Note: the PDK is modified. The flow below ran on ASAP7 with modified .lib files, in which the cells' delays, pin capacitances and power were randomly rescaled. The results are therefore not those of the original ASAP7. The other PDK files (.lef, .gds, wire RC) are unchanged.

--- src/rtl/uart_tx_module.sv ---
// UART transmitter: start bit, 8 data bits LSB first, optional parity, 1 or 2 stop bits.
// Bit timing comes from an internal counter of CLK_FREQ/BAUD sysclk cycles per bit.
module uart_tx_module #(
  parameter int CLK_FREQ   = 50000000,
  parameter int BAUD       = 115200,
  parameter int PARITY_EN  = 0,
  parameter int PARITY_ODD = 0,
  parameter int STOP_BITS  = 1
) (
  input  logic       sysclk,
  input  logic       rst_n,
  input  logic       tx_en_sig,
  input  logic [7:0] tx_data,
  output logic       tx,
  output logic       tx_busy,
  output logic       tx_done_sig
);

  localparam int               BIT_CNT   = CLK_FREQ / BAUD;
  localparam int               CNT_W     = (BIT_CNT > 1) ? $clog2(BIT_CNT) : 1;
  localparam logic [CNT_W-1:0] CNT_LAST  = CNT_W'(BIT_CNT - 1);
  localparam logic [CNT_W-1:0] CNT_PRE   = CNT_W'(BIT_CNT - 2);
  localparam logic [2:0]       STOP_LAST = 3'(STOP_BITS - 1);
  localparam logic             PAR_EN    = (PARITY_EN != 0);
  localparam logic             PAR_ODD   = (PARITY_ODD != 0);

  if (BIT_CNT < 2) begin : g_bad_bit_cnt
    $error("uart_tx_module: CLK_FREQ/BAUD must be at least 2");
  end
  if (STOP_BITS != 1 && STOP_BITS != 2) begin : g_bad_stop_bits
    $error("uart_tx_module: STOP_BITS must be 1 or 2");
  end

  typedef enum logic [2:0] {
    S_IDLE,
    S_START,
    S_DATA,
    S_PARITY,
    S_STOP
  } state_e;

  state_e           state_q,  state_d;
  logic [CNT_W-1:0] cnt_q,    cnt_d;
  logic [2:0]       idx_q,    idx_d;
  logic [7:0]       shift_q,  shift_d;
  logic             parity_q, parity_d;
  logic             tx_q,     tx_d;
  logic             done_q,   done_d;
  logic             bit_last;

  assign bit_last = (cnt_q == CNT_LAST);

  // NOTE: every signal written here gets a default first, so no path leaves one unassigned (no latches).
  always_comb begin
    state_d  = state_q;
    cnt_d    = cnt_q;
    idx_d    = idx_q;
    shift_d  = shift_q;
    parity_d = parity_q;
    tx_d     = tx_q;
    done_d   = 1'b0;

    if (state_q != S_IDLE) begin
      cnt_d = bit_last ? '0 : cnt_q + CNT_W'(1);
    end

    // tx_d is the level for the next cycle, so each bit appears the cycle after its transition.
    unique case (state_q)
      S_IDLE: begin
        tx_d = 1'b1;
        if (tx_en_sig) begin
          shift_d  = tx_data;
          parity_d = (^tx_data) ^ PAR_ODD;
          cnt_d    = '0;
          idx_d    = '0;
          tx_d     = 1'b0;
          state_d  = S_START;
        end
      end
      S_START: begin
        if (bit_last) begin
          tx_d    = shift_q[0];
          state_d = S_DATA;
        end
      end
      S_DATA: begin
        if (bit_last) begin
          if (idx_q == 3'd7) begin
            idx_d = '0;
            if (PAR_EN) begin
              tx_d    = parity_q;
              state_d = S_PARITY;
            end else begin
              tx_d    = 1'b1;
              state_d = S_STOP;
            end
          end else begin
            idx_d   = idx_q + 3'd1;
            shift_d = {1'b0, shift_q[7:1]};
            tx_d    = shift_q[1];
          end
        end
      end
      S_PARITY: begin
        if (bit_last) begin
          tx_d    = 1'b1;
          state_d = S_STOP;
        end
      end
      S_STOP: begin
        tx_d = 1'b1;
        // Registered pulse: raised one cycle ahead so it lands on the final stop-bit cycle.
        if (cnt_q == CNT_PRE && idx_q == STOP_LAST) begin
          done_d = 1'b1;
        end
        if (bit_last) begin
          if (idx_q == STOP_LAST) begin
            idx_d   = '0;
            state_d = S_IDLE;
          end else begin
            idx_d = idx_q + 3'd1;
          end
        end
      end
      default: begin
        tx_d    = 1'b1;
        state_d = S_IDLE;
      end
    endcase
  end

  // NOTE: state flops use non-blocking assignments so every flop samples pre-edge values.
  always_ff @(posedge sysclk or negedge rst_n) begin
    if (!rst_n) begin
      state_q  <= S_IDLE;
      cnt_q    <= '0;
      idx_q    <= '0;
      shift_q  <= '0;
      parity_q <= 1'b0;
      tx_q     <= 1'b1;
      done_q   <= 1'b0;
    end else begin
      state_q  <= state_d;
      cnt_q    <= cnt_d;
      idx_q    <= idx_d;
      shift_q  <= shift_d;
      parity_q <= parity_d;
      tx_q     <= tx_d;
      done_q   <= done_d;
    end
  end

  assign tx          = tx_q;
  assign tx_done_sig = done_q;
  assign tx_busy     = (state_q != S_IDLE);

endmodule

--- config.mk ---
export PLATFORM = asap7
export DESIGN_NAME = uart_tx_module
export DESIGN_NICKNAME = d
export VERILOG_FILES = /design/src/rtl/uart_tx_module.sv
export SDC_FILE = /design/constraint.sdc
export NUM_CORES = 1
export LEC_CHECK = 0
export BUFFER_PORTS_ARGS = -buffer_cell BUFx2_ASAP7_75t_R
export CAP_MARGIN = 20
export CORE_MARGIN = 1
export CORE_UTILIZATION = 35
export CORNER = WC
export DETAILED_ROUTE_END_ITERATION = 8
export REMOVE_ABC_BUFFERS = 1
export SLEW_MARGIN = 5
export SYNTH_ARGS = -nofsm -noshare
export SYNTH_HDL_FRONTEND = slang
export SYNTH_SLANG_ARGS = --single-unit
export WC_NLDM_LIB_FILES = /design/modified/asap7sc7p5t_AO_RVT_SS_nldm_211120.lib /design/modified/asap7sc7p5t_INVBUF_RVT_SS_nldm_220122.lib /design/modified/asap7sc7p5t_OA_RVT_SS_nldm_211120.lib /design/modified/asap7sc7p5t_SIMPLE_RVT_SS_nldm_211120.lib /design/modified/asap7sc7p5t_SEQ_RVT_SS_nldm_220123.lib
--- constraint.sdc ---
# times in ps, capacitances in fF
create_clock -name sysclk -period 2480 [get_ports sysclk]
set_input_delay 496 -clock sysclk [delete_from_list [all_inputs] [get_ports sysclk]]
set_output_delay 496 -clock sysclk [all_outputs]
set_load 2 [all_outputs]
--- asap7_excerpts/config.mk ---
# Excerpt of asap7/config.mk
# The design's config.mk overrides what is set with ?=.
export DONT_USE_CELLS          = *x1p*_ASAP7* *xp*_ASAP7*
export DONT_USE_CELLS          += SDF* ICG*
export IO_PLACER_H             ?= M4
export IO_PLACER_V             ?= M5
export PLACE_DENSITY ?= 0.60
export MIN_ROUTING_LAYER       ?= M2
export MIN_CLK_ROUTING_LAYER   ?= M4
export MAX_ROUTING_LAYER       ?= M7
--- asap7_excerpts/tech.lef ---
# Excerpt of asap7/lef/asap7_tech_1x_201209.lef
LAYER M2
  TYPE ROUTING ;
  DIRECTION HORIZONTAL ;
  WIDTH 0.018 ;
  PITCH 0.045 0.036 ;
END M2
LAYER M3
  TYPE ROUTING ;
  DIRECTION VERTICAL ;
  PITCH 0.036 ;
  WIDTH 0.018 ;
END M3
LAYER M4
  TYPE ROUTING ;
  DIRECTION HORIZONTAL ;
  PITCH 0.048 ;
  WIDTH 0.024 ;
END M4
LAYER M5
  TYPE ROUTING ;
  DIRECTION VERTICAL ;
  PITCH 0.048 ;
  WIDTH 0.024 ;
END M5
LAYER M6
  TYPE ROUTING ;
  DIRECTION HORIZONTAL ;
  PITCH 0.064 ;
  WIDTH 0.032 ;
END M6
LAYER M7
  TYPE ROUTING ;
  DIRECTION VERTICAL ;
  PITCH 0.064 ;
  WIDTH 0.032 ;
  TYPE ROUTING ;
  DIRECTION VERTICAL ;
END M7
# Excerpt of asap7/lef/asap7sc7p5t_28_R_1x_220121a.lef
SITE asap7sc7p5t
  CLASS CORE ;
  SIZE 0.054 BY 0.270 ;
END asap7sc7p5t
--- asap7_excerpts/setRC.tcl ---
# Excerpt of asap7/setRC.tcl
# Resistance in kohm and capacitance in fF, per um of wire. Final timing uses extracted values instead.
set_layer_rc -layer M2 -resistance 4.62311E-02 -capacitance 1.84542E-01
set_layer_rc -layer M3 -resistance 3.63251E-02 -capacitance 1.53955E-01
set_layer_rc -layer M4 -resistance 2.03083E-02 -capacitance 1.89434E-01
set_layer_rc -layer M5 -resistance 1.93005E-02 -capacitance 1.71593E-01
set_layer_rc -layer M6 -resistance 1.18619E-02 -capacitance 1.76146E-01
set_layer_rc -layer M7 -resistance 1.25311E-02 -capacitance 1.47030E-01
set_wire_rc -signal -resistance 3.23151E-02 -capacitance 1.73323E-01
set_wire_rc -clock -resistance 5.13971E-02 -capacitance 1.44549E-01
--- asap7_excerpts/modified/cells.lib ---
/* modified .lib (not the original values) */
/* An excerpt, not the whole library; the values are the modified ones that the flow read. Cells:
   for some kinds of gate, the type with the most instances after synthesis of the first run. Some
   cells of the worst setup path after synthesis of the first run are included. Some of that path's
   arcs have their delay table, with only the index points near the path's slews and loads. The
   other tables are samples, cut to their first index points. Units and nominal conditions, the same
   in each file, are given once. Everything else is left out. */
/* /design/modified/asap7sc7p5t_AO_RVT_SS_nldm_211120.lib (modified) */
library (asap7sc7p5t_AO_RVT_SS_nldm_211120) {
  delay_model : table_lookup;
  capacitive_load_unit (1,ff);
  leakage_power_unit : "1pW";
  time_unit : "1ps";
  voltage_unit : "1V";
  input_threshold_pct_fall : 50;
  input_threshold_pct_rise : 50;
  nom_voltage : 0.63;
  output_threshold_pct_fall : 50;
  output_threshold_pct_rise : 50;
  slew_lower_threshold_pct_fall : 10;
  slew_lower_threshold_pct_rise : 10;
  slew_upper_threshold_pct_fall : 90;
  slew_upper_threshold_pct_rise : 90;
  lu_table_template (delay_template_7x7_x1) {
    variable_1 : input_net_transition;
    variable_2 : total_output_net_capacitance;
  }
  cell (AO21x1_ASAP7_75t_R) {
    area : 0.08748;
    leakage_power () {
      value : 1356.23;
    }
    pin (Y) {
      direction : output;
      function : "(A1 * A2) + (B)";
      timing () {
        related_pin : "A1";
        timing_sense : positive_unate;
        timing_type : combinational;
        cell_rise (delay_template_7x7_x1) {
          index_1 ("5, 10, 20");
          index_2 ("0.72, 1.44");
          values ( \
            "41.7017, 50.5755", \
            "43.8357, 52.7148", \
            "47.9631, 56.7843" \
          );
        }
      }
    }
    pin (A1) {
      direction : input;
      capacitance : 0.607117;
      rise_capacitance : 0.607117;
      fall_capacitance : 0.598331;
    }
    pin (A2) {
      direction : input;
      capacitance : 0.623337;
      rise_capacitance : 0.623057;
      fall_capacitance : 0.623337;
    }
    pin (B) {
      direction : input;
      capacitance : 0.624386;
      rise_capacitance : 0.619902;
      fall_capacitance : 0.624386;
    }
  }
}
/* /design/modified/asap7sc7p5t_INVBUF_RVT_SS_nldm_220122.lib (modified) */
library (asap7sc7p5t_INVBUF_RVT_SS_nldm_211120) {
  lu_table_template (delay_template_7x7_x1) {
    variable_1 : input_net_transition;
    variable_2 : total_output_net_capacitance;
  }
  cell (BUFx2_ASAP7_75t_R) {
    area : 0.0729;
    leakage_power () {
      value : 1527.58;
    }
    pin (Y) {
      direction : output;
      function : "A";
      timing () {
        related_pin : "A";
        timing_sense : positive_unate;
        timing_type : combinational;
        cell_fall (delay_template_7x7_x1) {
          index_1 ("10, 20, 40, 80, 160");
          index_2 ("5.76, 11.52");
          values ( \
            "56.9639, 76.6518", \
            "61.8898, 81.6125", \
            "71.4194, 90.9376", \
            "87.3427, 107.173", \
            "108.381, 128.721" \
          );
        }
      }
    }
    pin (A) {
      direction : input;
      capacitance : 0.541955;
      rise_capacitance : 0.541955;
      fall_capacitance : 0.541821;
    }
  }
  cell (INVx1_ASAP7_75t_R) {
    area : 0.04374;
    leakage_power () {
      value : 678.872;
    }
    pin (Y) {
      direction : output;
      function : "!A";
      timing () {
        related_pin : "A";
        timing_sense : negative_unate;
        timing_type : combinational;
        cell_rise (delay_template_7x7_x1) {
          index_1 ("20, 40, 80");
          index_2 ("2.88, 5.76");
          values ( \
            "39.2829, 63.9226", \
            "49.4538, 74.1647", \
            "66.8982, 94.5216" \
          );
        }
      }
    }
    pin (A) {
      direction : input;
      capacitance : 0.64243;
      rise_capacitance : 0.64243;
      fall_capacitance : 0.641704;
    }
  }
}
/* /design/modified/asap7sc7p5t_OA_RVT_SS_nldm_211120.lib (modified) */
library (asap7sc7p5t_OA_RVT_SS_nldm_211120) {
  lu_table_template (delay_template_7x7_x1) {
    variable_1 : input_net_transition;
    variable_2 : total_output_net_capacitance;
  }
  power_lut_template (power_template_7x7_x1) {
    variable_1 : input_transition_time;
    variable_2 : total_output_net_capacitance;
  }
  cell (OA21x2_ASAP7_75t_R) {
    area : 0.10206;
    leakage_power () {
      value : 2545.59;
    }
    pin (Y) {
      direction : output;
      function : "(A1 * B) + (A2 * B)";
      timing () {
        related_pin : "A1";
        timing_sense : positive_unate;
        timing_type : combinational;
        cell_rise (delay_template_7x7_x1) {
          index_1 ("5, 10");
          index_2 ("1.44, 2.88, 5.76");
          values ( \
            "53.7512, 64.0791, 82.1053", \
            "56.4766, 66.8187, 84.8508" \
          );
        }
      }
      internal_power () {
        related_pin : "B";
        when : "(!A1 * A2)";
        rise_power (power_template_7x7_x1) {
          index_1 ("5, 10, 20");
          index_2 ("1.44, 2.88");
          values ( \
            "0.123889, 0.129331", \
            "0.122155, 0.127406", \
            "0.119228, 0.123982" \
          );
        }
      }
    }
    pin (A1) {
      direction : input;
      capacitance : 0.543785;
      rise_capacitance : 0.538831;
      fall_capacitance : 0.543785;
    }
    pin (A2) {
      direction : input;
      capacitance : 0.575499;
      rise_capacitance : 0.575499;
      fall_capacitance : 0.574674;
    }
    pin (B) {
      direction : input;
      capacitance : 0.563504;
      rise_capacitance : 0.563504;
      fall_capacitance : 0.55708;
    }
  }
}
/* /design/modified/asap7sc7p5t_SIMPLE_RVT_SS_nldm_211120.lib (modified) */
library (asap7sc7p5t_SIMPLE_RVT_SS_nldm_211120) {
  lu_table_template (delay_template_7x7_x1) {
    variable_1 : input_net_transition;
    variable_2 : total_output_net_capacitance;
  }
  power_lut_template (power_template_7x7_x1) {
    variable_1 : input_transition_time;
    variable_2 : total_output_net_capacitance;
  }
  cell (AND2x2_ASAP7_75t_R) {
    area : 0.08748;
    leakage_power () {
      value : 2303.63;
    }
    pin (Y) {
      direction : output;
      function : "(A * B)";
    }
    pin (A) {
      direction : input;
      capacitance : 0.469871;
      rise_capacitance : 0.469871;
      fall_capacitance : 0.459012;
    }
    pin (B) {
      direction : input;
      capacitance : 0.514907;
      rise_capacitance : 0.514382;
      fall_capacitance : 0.514907;
    }
  }
  cell (AND3x1_ASAP7_75t_R) {
    area : 0.08748;
    pin (Y) {
      direction : output;
      function : "(A * B * C)";
      timing () {
        related_pin : "B";
        timing_sense : positive_unate;
        timing_type : combinational;
        cell_fall (delay_template_7x7_x1) {
          index_1 ("20, 40, 80");
          index_2 ("0.72, 1.44");
          values ( \
            "33.6344, 38.6971", \
            "41.4802, 46.6802", \
            "51.9231, 57.3619" \
          );
        }
      }
    }
    pin (A) {
      direction : input;
      capacitance : 0.576101;
      rise_capacitance : 0.574398;
      fall_capacitance : 0.576101;
    }
    pin (B) {
      direction : input;
      capacitance : 0.53669;
      rise_capacitance : 0.53669;
      fall_capacitance : 0.527083;
    }
    pin (C) {
      direction : input;
      capacitance : 0.53586;
      rise_capacitance : 0.53586;
      fall_capacitance : 0.524397;
    }
  }
  cell (NAND2x1_ASAP7_75t_R) {
    area : 0.08748;
    leakage_power () {
      value : 1438.06;
    }
    pin (Y) {
      direction : output;
      function : "(!A) + (!B)";
      timing () {
        related_pin : "A";
        timing_sense : negative_unate;
        timing_type : combinational;
        cell_rise (delay_template_7x7_x1) {
          index_1 ("5, 10, 20");
          index_2 ("0.72, 1.44");
          values ( \
            "19.1722, 25.2514", \
            "21.2781, 27.4095", \
            "25.8092, 31.9034" \
          );
        }
      }
    }
    pin (A) {
      direction : input;
      capacitance : 0.971144;
      rise_capacitance : 0.971144;
      fall_capacitance : 0.937041;
    }
    pin (B) {
      direction : input;
      capacitance : 0.970666;
      rise_capacitance : 0.97057;
      fall_capacitance : 0.970666;
    }
  }
  cell (NOR2x1_ASAP7_75t_R) {
    area : 0.08748;
    leakage_power () {
      value : 2137;
    }
    pin (Y) {
      direction : output;
      function : "(!A * !B)";
      timing () {
        related_pin : "A";
        timing_sense : negative_unate;
        timing_type : combinational;
        cell_rise (delay_template_7x7_x1) {
          index_1 ("5, 10");
          index_2 ("0.72, 1.44, 2.88");
          values ( \
            "28.1683, 37.5615, 56.1429", \
            "31.4651, 40.928, 59.5858" \
          );
        }
      }
      internal_power () {
        related_pin : "B";
        rise_power (power_template_7x7_x1) {
          index_1 ("5, 10");
          index_2 ("0.72, 1.44, 2.88");
          values ( \
            "0.111019, 0.112635, 0.113522", \
            "0.108042, 0.109981, 0.111602" \
          );
        }
      }
    }
    pin (A) {
      direction : input;
      capacitance : 1.21286;
      rise_capacitance : 1.17789;
      fall_capacitance : 1.21286;
    }
    pin (B) {
      direction : input;
      capacitance : 1.23279;
      rise_capacitance : 1.23279;
      fall_capacitance : 1.23057;
    }
  }
  cell (OR3x1_ASAP7_75t_R) {
    area : 0.08748;
    leakage_power () {
      value : 1946.82;
    }
    pin (Y) {
      direction : output;
      function : "(A) + (B) + (C)";
      timing () {
        related_pin : "A";
        timing_sense : positive_unate;
        timing_type : combinational;
        cell_rise (delay_template_7x7_x1) {
          index_1 ("5, 10, 20");
          index_2 ("0.72, 1.44, 2.88");
          values ( \
            "32.3413, 40.5345, 56.2345", \
            "35.2733, 43.5068, 59.2806", \
            "41.1204, 49.3102, 64.9048" \
          );
        }
      }
    }
    pin (A) {
      direction : input;
      capacitance : 0.648031;
      rise_capacitance : 0.648031;
      fall_capacitance : 0.647158;
    }
    pin (B) {
      direction : input;
      capacitance : 0.602866;
      rise_capacitance : 0.595085;
      fall_capacitance : 0.602866;
    }
    pin (C) {
      direction : input;
      capacitance : 0.60348;
      rise_capacitance : 0.592938;
      fall_capacitance : 0.60348;
    }
  }
  cell (TIEHIx1_ASAP7_75t_R) {
    area : 0.04374;
    leakage_power () {
      value : 1.65892;
    }
    pin (H) {
      direction : output;
      function : "1";
    }
  }
  cell (XOR2x2_ASAP7_75t_R) {
    area : 0.16038;
    leakage_power () {
      value : 2863.63;
    }
    pin (Y) {
      direction : output;
      function : "(A * !B) + (!A * B)";
      timing () {
        related_pin : "A";
        timing_sense : positive_unate;
        timing_type : combinational;
        when : "!B";
        cell_rise (delay_template_7x7_x1) {
          index_1 ("5, 10, 20");
          index_2 ("1.44, 2.88, 5.76");
          values ( \
            "57.018, 67.5569, 85.7153", \
            "59.5322, 70.0485, 88.1941", \
            "63.8632, 74.3792, 92.4956" \
          );
        }
      }
    }
    pin (A) {
      direction : input;
      capacitance : 0.948926;
      rise_capacitance : 0.877528;
      fall_capacitance : 0.948926;
    }
    pin (B) {
      direction : input;
      capacitance : 1.00929;
      rise_capacitance : 1.00929;
      fall_capacitance : 1.00033;
    }
  }
}
/* /design/modified/asap7sc7p5t_SEQ_RVT_SS_nldm_220123.lib (modified) */
library (asap7sc7p5t_SEQ_RVT_SS_nldm_220123) {
  lu_table_template (delay_template_7x7) {
    variable_1 : input_net_transition;
    variable_2 : total_output_net_capacitance;
  }
  power_lut_template (passive_power_template_7x1) {
    variable_1 : input_transition_time;
  }
  cell (DFFASRHQNx1_ASAP7_75t_R) {
    area : 0.37908;
    leakage_power () {
      value : 5926.5;
    }
    pin (QN) {
      direction : output;
      function : "IQN";
      timing () {
        related_pin : "CLK";
        timing_sense : non_unate;
        timing_type : rising_edge;
        cell_fall (delay_template_7x7) {
          index_1 ("5, 10, 20");
          index_2 ("0.72, 1.44");
          values ( \
            "167.118, 186.573", \
            "170.929, 190.427", \
            "178.628, 198.078" \
          );
        }
      }
    }
    pin (CLK) {
      direction : input;
      capacitance : 0.568516;
      rise_capacitance : 0.568516;
      fall_capacitance : 0.567749;
      internal_power () {
        when : "(!D * !RESETN * !SETN * !QN)";
        rise_power (passive_power_template_7x1) {
          index_1 ("5, 10, 20");
          values ( \
            "0.127361, 0.126418, 0.124924" \
          );
        }
      }
    }
    pin (D) {
      direction : input;
      capacitance : 0.691432;
      rise_capacitance : 0.691432;
      fall_capacitance : 0.683418;
    }
    pin (RESETN) {
      direction : input;
      capacitance : 0.922273;
      rise_capacitance : 0.922273;
      fall_capacitance : 0.918396;
    }
    pin (SETN) {
      direction : input;
      capacitance : 1.3446;
      rise_capacitance : 1.3446;
      fall_capacitance : 1.34393;
    }
    ff (IQN,IQNN) {
      clear : "!SETN";
      clocked_on : "CLK";
      next_state : "!D";
      preset : "!RESETN";
    }
  }
}
# results with the modified .lib
# Word-level counts from Yosys, hierarchy flattened

Cells that the tools add are included.

$add $sub $neg: 2
Eq/ne operators: 15
Multiplexer cells: 30
Reduce and logical (&&, ||, !) cells: 10

Operators with widths:

| operator            | number |
|---|---|
| $mux 3              | 12 |
| $mux 9              | 4 |
| $mux 8              | 3 |
| $eq 9x9->1 const B  | 2 |
| $ne 2x2->1 const B  | 8 |
| $pmux 8 s2          | 1 |
| $pmux 3 s5          | 1 |
| $add 9x1->9 const B | 1 |
| $pmux 3 s3          | 1 |
| $reduce_and 4->1    | 2 |
| $mux 1              | 7 |
| $reduce_and 7->1    | 1 |
| $eq 3x2->1 const B  | 2 |
| $eq 3x3->1 const B  | 2 |
| $logic_not 3->1     | 2 |
| $reduce_bool 3->1   | 2 |
| $pmux 1 s4          | 1 |
| $add 3x1->3 const B | 1 |
| $eq 3x1->1 const B  | 1 |
| $reduce_and 3->1    | 1 |
| $reduce_bool 2->1   | 1 |
| $logic_and 1x1->1   | 1 |

Bits in registers: 25
Output and inout port bits: 3
Logic and storage cells: 63

# Depth between registers and ports, before layout

Gate-level depths: netlist of the first run.

Word-level depth: 5
Gate-level depth with buffers: 8
Depth with buffers taken out: 5

# Worst setup path before layout of the first run

OpenSTA, ideal clock, no wires.

Path type: register -> output
From: reg state_q[2]
To: out tx_busy
Arrival time: 442.1 ps
Required time: 1,984.0 ps
Slack: 1,541.9 ps
Cell stages (with the launch flop): 5
Path buffers: 2
Cell sequence: DFFASRHQNx1 > BUFx2 > AND3x1 > BUFx2 > INVx1

Longest elaborated chain between the ends: 1

Ends and longest elaborated chain:

| element                  | line | text |
|---|---|---|
| start: declaration       | 42   | `state_e state_q, state_d;` |
| start signal: assignment | 143  | `state_q <= state_d;` |
| $reduce_bool 3->1        | 155  | `assign tx_busy = (state_q != S_IDLE);` |
| end: declaration         | 15   | `output logic tx_busy,` |

No other way between the ends.

# Worst setup path after layout of the first run

Ends and elaborated chain as after synthesis.

# The excerpt's cells in the synthesized netlist of the first run

Cells by type:

| cell type        | number | area of all instances (sq um) |
|---|---|---|
| DFFASRHQNx1      | 25     | 9.477 |
| NOR2x1           | 16     | 1.400 |
| INVx1            | 16     | 0.700 |
| OA21x2           | 14     | 1.429 |
| AO21x1           | 14     | 1.225 |
| NAND2x1          | 14     | 1.225 |
| OR3x1            | 12     | 1.050 |
| AND2x2           | 7      | 0.612 |
| AND3x1           | 7      | 0.612 |
| BUFx2            | 3      | 0.219 |
| XOR2x2           | 1      | 0.160 |
| TIEHIx1          | 1      | 0.044 |
| other types (16) | 37     | 4.374 |
| all cells        | 167    | 22.526 |

# Slew, load and delay along the worst setup path after synthesis of the first run

OpenSTA, ideal clock, no wires.

Path type: register -> output
Launch clock arrival: 0.0 ps

Arcs:

| cell type   | timing arc | edges      | input transition (ps) | load (fF) | arc delay (ps) |
|---|---|---|---|---|---|
| DFFASRHQNx1 | CLK->QN    | rise->fall | 0.0                   | 1.18      | 175.8 |
| BUFx2       | A->Y       | fall->fall | 86.0                  | 6.69      | 92.1 |
| AND3x1      | B->Y       | fall->fall | 57.0                  | 0.54      | 44.6 |
| BUFx2       | A->Y       | fall->fall | 17.1                  | 5.80      | 60.6 |
| INVx1       | A->Y       | fall->rise | 48.5                  | 4.67      | 69.0 |

Arrival time: 442.1 ps
Required time: 1,984.0 ps
Slack: 1,541.9 ps

# results with the modified .lib
==> results of run 1 <==
-- per-stage QoR --
step	setup WS [ps]	instances	cell area, sq um	total power [mW]
detailed placement	1470	260	25.8	0.0236
CTS	1284	264	26.1	0.0280
floorplan	1303	183	22.7	0.0213
global placement	1469	260	25.8	0.0236
finish	1289	264	26.1	0.0278
global route	1262	264	26.1	0.0292
-- state kept, by name, summed over array words and instances (netlist names) --
register,count
tx,1
cnt_q,9
tx_done_sig,1
shift_q,8
idx_q,3
state_q,3
-- worst paths after layout --
| check | endpoint | slack (ps) |
|---|---|---|
| min in group asynchronous | shift_q[7] | 302 |
| worst min register to register | tx | 214 |
| max in group asynchronous | tx | 1866 |
| worst max-delay path | tx_busy | 1289 |
| worst min-delay path | tx | 214 |
| worst max register to register | shift_q[0] | 1564 |
-- power breakdown --
group | internal, mW | switching [mW] | total (mW)
registers | 0.00678 | 0.00298 | 0.00985
logic | 0.00541 | 0.00795 | 0.0136
clock network | 0.000874 | 0.00348 | 0.00436
-- layout make-up --
class,instances,area [sq um],share of cell area
clock buffer,3,0.219,0.00838
clock inverter,1,0.0729,0.00279
inverter,16,0.700,0.0268
multi-input combinational,117,11.4,0.439
sequential,25,9.48,0.363
tap,58,1.69,0.0648
tie,25,1.09,0.0419
timing repair buffer,19,1.39,0.0531
-- per-layer routing --
layer | GRT usage | up-vias | part of all wire
M1 | - | 631 | -
M2 | 0.115 | 869 | 0.41
M3 | 0.0933 | 67 | 0.48
M4 | 0.0171 | 13 | 0.079
M5 | 0.0111 | 0 | 0.026
M6 | 0 | 0 | 0
M7 | 0 | - | 0
-- kinds of logic (layout without fill, tap and decap cells) --
family | Yosys count | in the layout | share of synthesized area
AO/OA/AOI/OAI | 45 | 45 | 0.213
XOR/XNOR | 1 | 1 | 0.00712
buffers and inverters | 24 | 39 | 0.0693
flip-flops | 25 | 25 | 0.421
other | 1 | 25 | 0.00194
AND/OR/NAND/NOR | 71 | 71 | 0.288
-- critical path: cells and delay by family, from the launching register on --
kind,cells,cell delay (ps)
buf+inv,3,243
flops,1,215
simple gates,1,119
-- placed cells by master, fill, tap and decap left out --
| master | instances |
|---|---|
| OR5x2 | 1 |
| INVx3 | 1 |
| AO21x1 | 14 |
| AO21x2 | 3 |
| INVx1 | 16 |
| AND2x2 | 7 |
| AND4x1 | 4 |
| OA21x2 | 14 |
| OR4x1 | 2 |
| AOI21x1 | 2 |
| AO32x1 | 1 |
| BUFx2 | 22 |
| OR4x2 | 1 |
| TIEHIx1 | 25 |
| XOR2x2 | 1 |
| OR2x2 | 3 |
| NAND2x1 | 14 |
| NOR2x1 | 16 |
| OAI22x1 | 1 |
| AOI211x1 | 3 |
| OR3x1 | 12 |
| OAI21x1 | 3 |
| AND5x1 | 4 |
| OA211x2 | 4 |
| DFFASRHQNx1 | 25 |
| AND3x1 | 7 |
==> impl_metrics.py, run 1 <==
metrics = {
    "global_route": {
        "grt_overflow_total": 0,
        "grt_pass1_vias": 1488,
        "grt_pass1_wl_um": 633,
        "grt_start_max_net_pins": 17,
        "grtUsageTotal": 0.0484,
    },
    "clock_tree": {
        "cts.hold.buffers_added": 0,
        "cts_root_buf": "BUFx2",
        "cts_tree": "built",
        "htreeDepth": 1,
        "clk_latency_ps": 116,
        "cts_buffers": 3,
        "clk_path_buf_depth": 2,
        "cts.repair.resized": 0,
        "cts.clk_slew.worst_paths_ps": 112,
        "cts_setup_buffers": 0,
        "cts_sinks": 25,
    },
    "setup_path": {
        "cp-startpoint": "state_q[2]",
        "r2r_start": "state_q[2]",
        "worstPathRequired_ps": 1984,
        "critPathLaunchType": "register",
        "crit_chain": "BUFx2, AND3x1, INVx1, BUFx2",
        "slowest_stage": "DFFASRHQNx1",
        "critPathKind": "reg2out",
        "timing.critical_path.mode_cell": "BUFx2",
        "max_stage_delay_ps": 215,
        "critPathArrivalTime_ps": 695,
        "crit_fanout": 11,
        "reg2regPathDepth": 7,
        "crit_path_end_kind": "primary output",
    },
    "synthesis": {
        "yosysWarnings": 1,
        "synth_seq_cells": 25,
        "yosys-top-cells-count": "DFFASRHQNx1 (25), INVx1 (16), NOR2x1 (16)",
        "synth-main-ff-cell": "DFFASRHQNx1",
        "seq_area_frac_synth": 0.421,
        "synth_most_common_cell": "DFFASRHQNx1",
        "async_reset_ff_frac": 1.00,
        "synth_area_sq_um": 22.5,
        "synth_top_cells_by_area": "DFFASRHQNx1 (42%), OA21x2 (6.3%), NOR2x1 (6.2%), AO21x1 (5.4%), NAND2x1 (5.4%)",
        "synth_cell_type_count": 28,
        "avgSynthCellArea_sq_um": 0.135,
        "synth_top_area_cell": "DFFASRHQNx1",
        "synthCells": 167,
        "synth_top_area_share": 0.421,
    },
    "cells_and_area": {
        "diodes": 0,
        "area.growth.synth_to_final_pct": 15.8,
        "utilization": 0.417,
        "layout-drive-gt1-share": 0.277,
        "nets": 218,
        "fillers": 348,
    },
    "timing": {
        "finalClockSkew_ps": 15.5,
        "worst_pin_slew_ps": 223,
        "relSlewSlack": 0.303,
        "final.setup.tns_ps": 0,
        "final_hold_viol_count": 0,
        "holdWs_ps": 214,
        "fin_crit_sh": 0.480,
        "finalCriticalPeriod_ps": 1191,
        "setup-violations-final": 0,
        "rsz0062_at_grt": "no",
        "drv_slew": 0,
        "clock.fmax_mhz": 840,
    },
    "placement": {
        "gp_congestion": 0.533,
        "portBuffers": 13,
        "dp_hpwl_um": 289,
    },
    "drt": {
        "firstDrtPassIters": 3,
        "wl_per_cell_um": 1.44,
        "via_per_inst": 5.98,
        "routed_wl_um": 379,
        "wl_m3_um": 182,
        "drtIter0Drc": 19,
        "drt-m2-wl_um": 155,
        "wl_m4_um": 30,
        "drcViolationCount": 0,
        "ant_nets": 0,
        "route.vias.total": 1580,
    },
    "floorplan": {
        "fp.dieArea_sq_um": 100,
        "die_y_um": 10.0,
        "initial_core_util": 0.360,
        "ios": 14,
        "core_area_sq_um": 62.6,
        "die_x_um": 10.0,
        "rows": 29,
    },
    "power_and_ir_drop": {
        "p_leak_nw": 289,
        "p_per_area_nw_per_um2": 1060,
        "worst_ir_drop_vdd_v": 0.000275,
    },
    "worst_hold_path": {
        "hold_path_depth": 2,
        "holdCritStartpoint": "tx",
        "hold_path_class": "reg2reg",
    },
    "run": {
        "drv_cap": 0,
    },
    "status": {
        "outcome": "completed",
    },
}
(Power assumes the default switching activity.)
==> run 2: changes to the inputs <==
clock period = 1090 ps   (was 2480 ps; I/O delays follow)
# results with the modified .lib
==> run 2 against run 1 <==
Clock power rose by 130%. Flip-flop and latch count is the same. Largest cell class unchanged. Register-to-register slack got worse by 1400 ps. Non-clock buffer count grew 1. Highest routed layer unchanged.
==> impl_metrics.py, run 2 (synthesized netlist as in run 1, its figures left out) <==
metrics = {
    "floorplan": {
        "die_x_um": 10.0,
        "ios": 14,
        "core_area_sq_um": 62.6,
        "die_y_um": 10.0,
        "fp.dieArea_sq_um": 100,
        "rows": 29,
        "initial_core_util": 0.360,
    },
    "global_route": {
        "grt_start_max_net_pins": 18,
        "grt_pass1_vias": 1466,
        "grtUsageTotal": 0.0478,
        "grt_overflow_total": 0,
        "grt_pass1_wl_um": 621,
    },
    "drt": {
        "wl_per_cell_um": 1.41,
        "wl_m4_um": 25,
        "ant_nets": 0,
        "via_per_inst": 5.90,
        "firstDrtPassIters": 4,
        "drtIter0Drc": 18,
        "routed_wl_um": 373,
        "wl_m3_um": 191,
        "route.vias.total": 1563,
        "drcViolationCount": 0,
        "drt-m2-wl_um": 148,
    },
    "cells_and_area": {
        "finalInstanceArea_sq_um": 26.2,
        "top_regs": "cnt_q: 9 flops, shift_q: 8 flops",
        "layout-drive-gt1-share": 0.280,
        "area.growth.synth_to_final_pct": 16.2,
        "final_cell_mix": "DFFASRHQNx1 (25), TIEHIx1 (25), BUFx2 (23)",
        "final_cells": 265,
        "largest_reg_flops": 9,
        "diodes": 0,
        "regMostFlops": "cnt_q",
        "nets": 219,
    },
    "run": {
        "drv_cap": 0,
    },
    "placement": {
        "dpl_cell_area_sq_um": 25.9,
        "gp_congestion": 0.522,
        "dp_hpwl_um": 296,
        "portBuffers": 13,
        "placed_cells": 261,
    },
    "power_and_ir_drop": {
        "p_per_area_nw_per_um2": 2420,
        "p_total_uw": 63.3,
        "worst_ir_drop_vdd_v": 0.000779,
        "p_leak_nw": 290,
    },
    "setup_path": {
        "critPathArrivalTime_ps": 990,
        "critPathLaunchType": "register",
        "worstPathRequired_ps": 1154,
        "crit_fanout": 8,
        "critPathKind": "reg2reg",
        "crit_path_end_kind": "register",
    },
    "timing": {
        "setup-violations-final": 0,
        "finalClockSkew_ps": 14.0,
        "relSlewSlack": 0.340,
        "worst_pin_slew_ps": 211,
        "drv_slew": 0,
        "final_hold_viol_count": 0,
        "clock.fmax_mhz": 1080,
        "fin_crit_sh": 0.850,
        "holdWs_ps": 34.6,
        "rsz0062_at_grt": "no",
        "finalCriticalPeriod_ps": 926,
    },
    "worst_hold_path": {
        "hold_path_class": "in2async",
    },
    "clock_tree": {
        "cts.repair.resized": 0,
        "cts_setup_buffers": 0,
        "clk_latency_ps": 111,
        "cts_root_buf": "BUFx2",
        "htreeDepth": 1,
        "cts_tree": "built",
        "clk_path_buf_depth": 2,
        "cts.hold.buffers_added": 0,
        "cts.clk_slew.worst_paths_ps": 102,
        "cts_sinks": 25,
        "cts_buffers": 3,
    },
    "status": {
        "outcome": "completed",
    },
}
==> run 2: changes by cell type in the layout (fill, tap and decap cells not counted) <==
cell	before	now
BUFx2	22	23
BUFx4	0	1
INVx3	1	0
==> run 2: layout make-up <==
| type | instances | area [sq um] |
|---|---|---|
| Tap cell | 58 | 1.69 |
| Tie cell | 25 | 1.09 |
| Clock buffer | 4 | 0.321 |
| Fill cell | 312 | 36.4 |
| Timing Repair Buffer | 20 | 1.46 |
| Sequential cell | 25 | 9.48 |
| Inverter | 16 | 0.700 |
| Multi-Input combinational cell | 117 | 11.4 |
==> run 2: report_power, final <==
group | switching [mW] | total (mW) | internal (mW)
clock | 0.00719 | 0.00990 | 0.00271
combinational | 0.0181 | 0.0309 | 0.0126
sequential | 0.00697 | 0.0225 | 0.0154
==> run 2: final timing paths <==
kind	cells past startpoint	to	from	slack (ps)
setup / recovery	6	shift_q[1]	cnt_q[4]	164
hold / removal	1	shift_q[3]	rst_n	35
setup reg to reg	6	shift_q[1]	cnt_q[4]	164
hold reg to reg	2	shift_q[0]	shift_q[0]	211
max in group asynchronous	2	state_q[2]	rst_n	849
min in group sysclk	2	shift_q[7]	tx_data[7]	117
==> run 2: stage by stage <==
stage | worst slack [ps] | TNS, ps | utilization
floorplan | -87.3 | -698 | -
global placement | 202 | 0 | 0.413
detailed placement | 197 | 0 | 0.413
CTS | 159 | 0 | 0.418
global route | 133 | 0 | 0.418
finish | 164 | 0 | 0.418
==> run 2: critical path, stage by stage, from the launching register on <==
cell,delay [ps]
DFFASRHQNx1,307
NOR2x1,91
AND5x1,134
OAI22x1,127
BUFx2,110
NAND2x1,33
OA21x2,75
==> run 2: per-layer routing <==
| layer | GRT usage | vias up | part of all wire |
|---|---|---|---|
| M6 | 0 | 0 | 0 |
| M5 | 0.00766 | 0 | 0.021 |
| M1 | - | 633 | - |
| M3 | 0.105 | 56 | 0.51 |
| M4 | 0.0200 | 14 | 0.067 |
| M2 | 0.0982 | 860 | 0.40 |
| M7 | 0 | - | 0 |
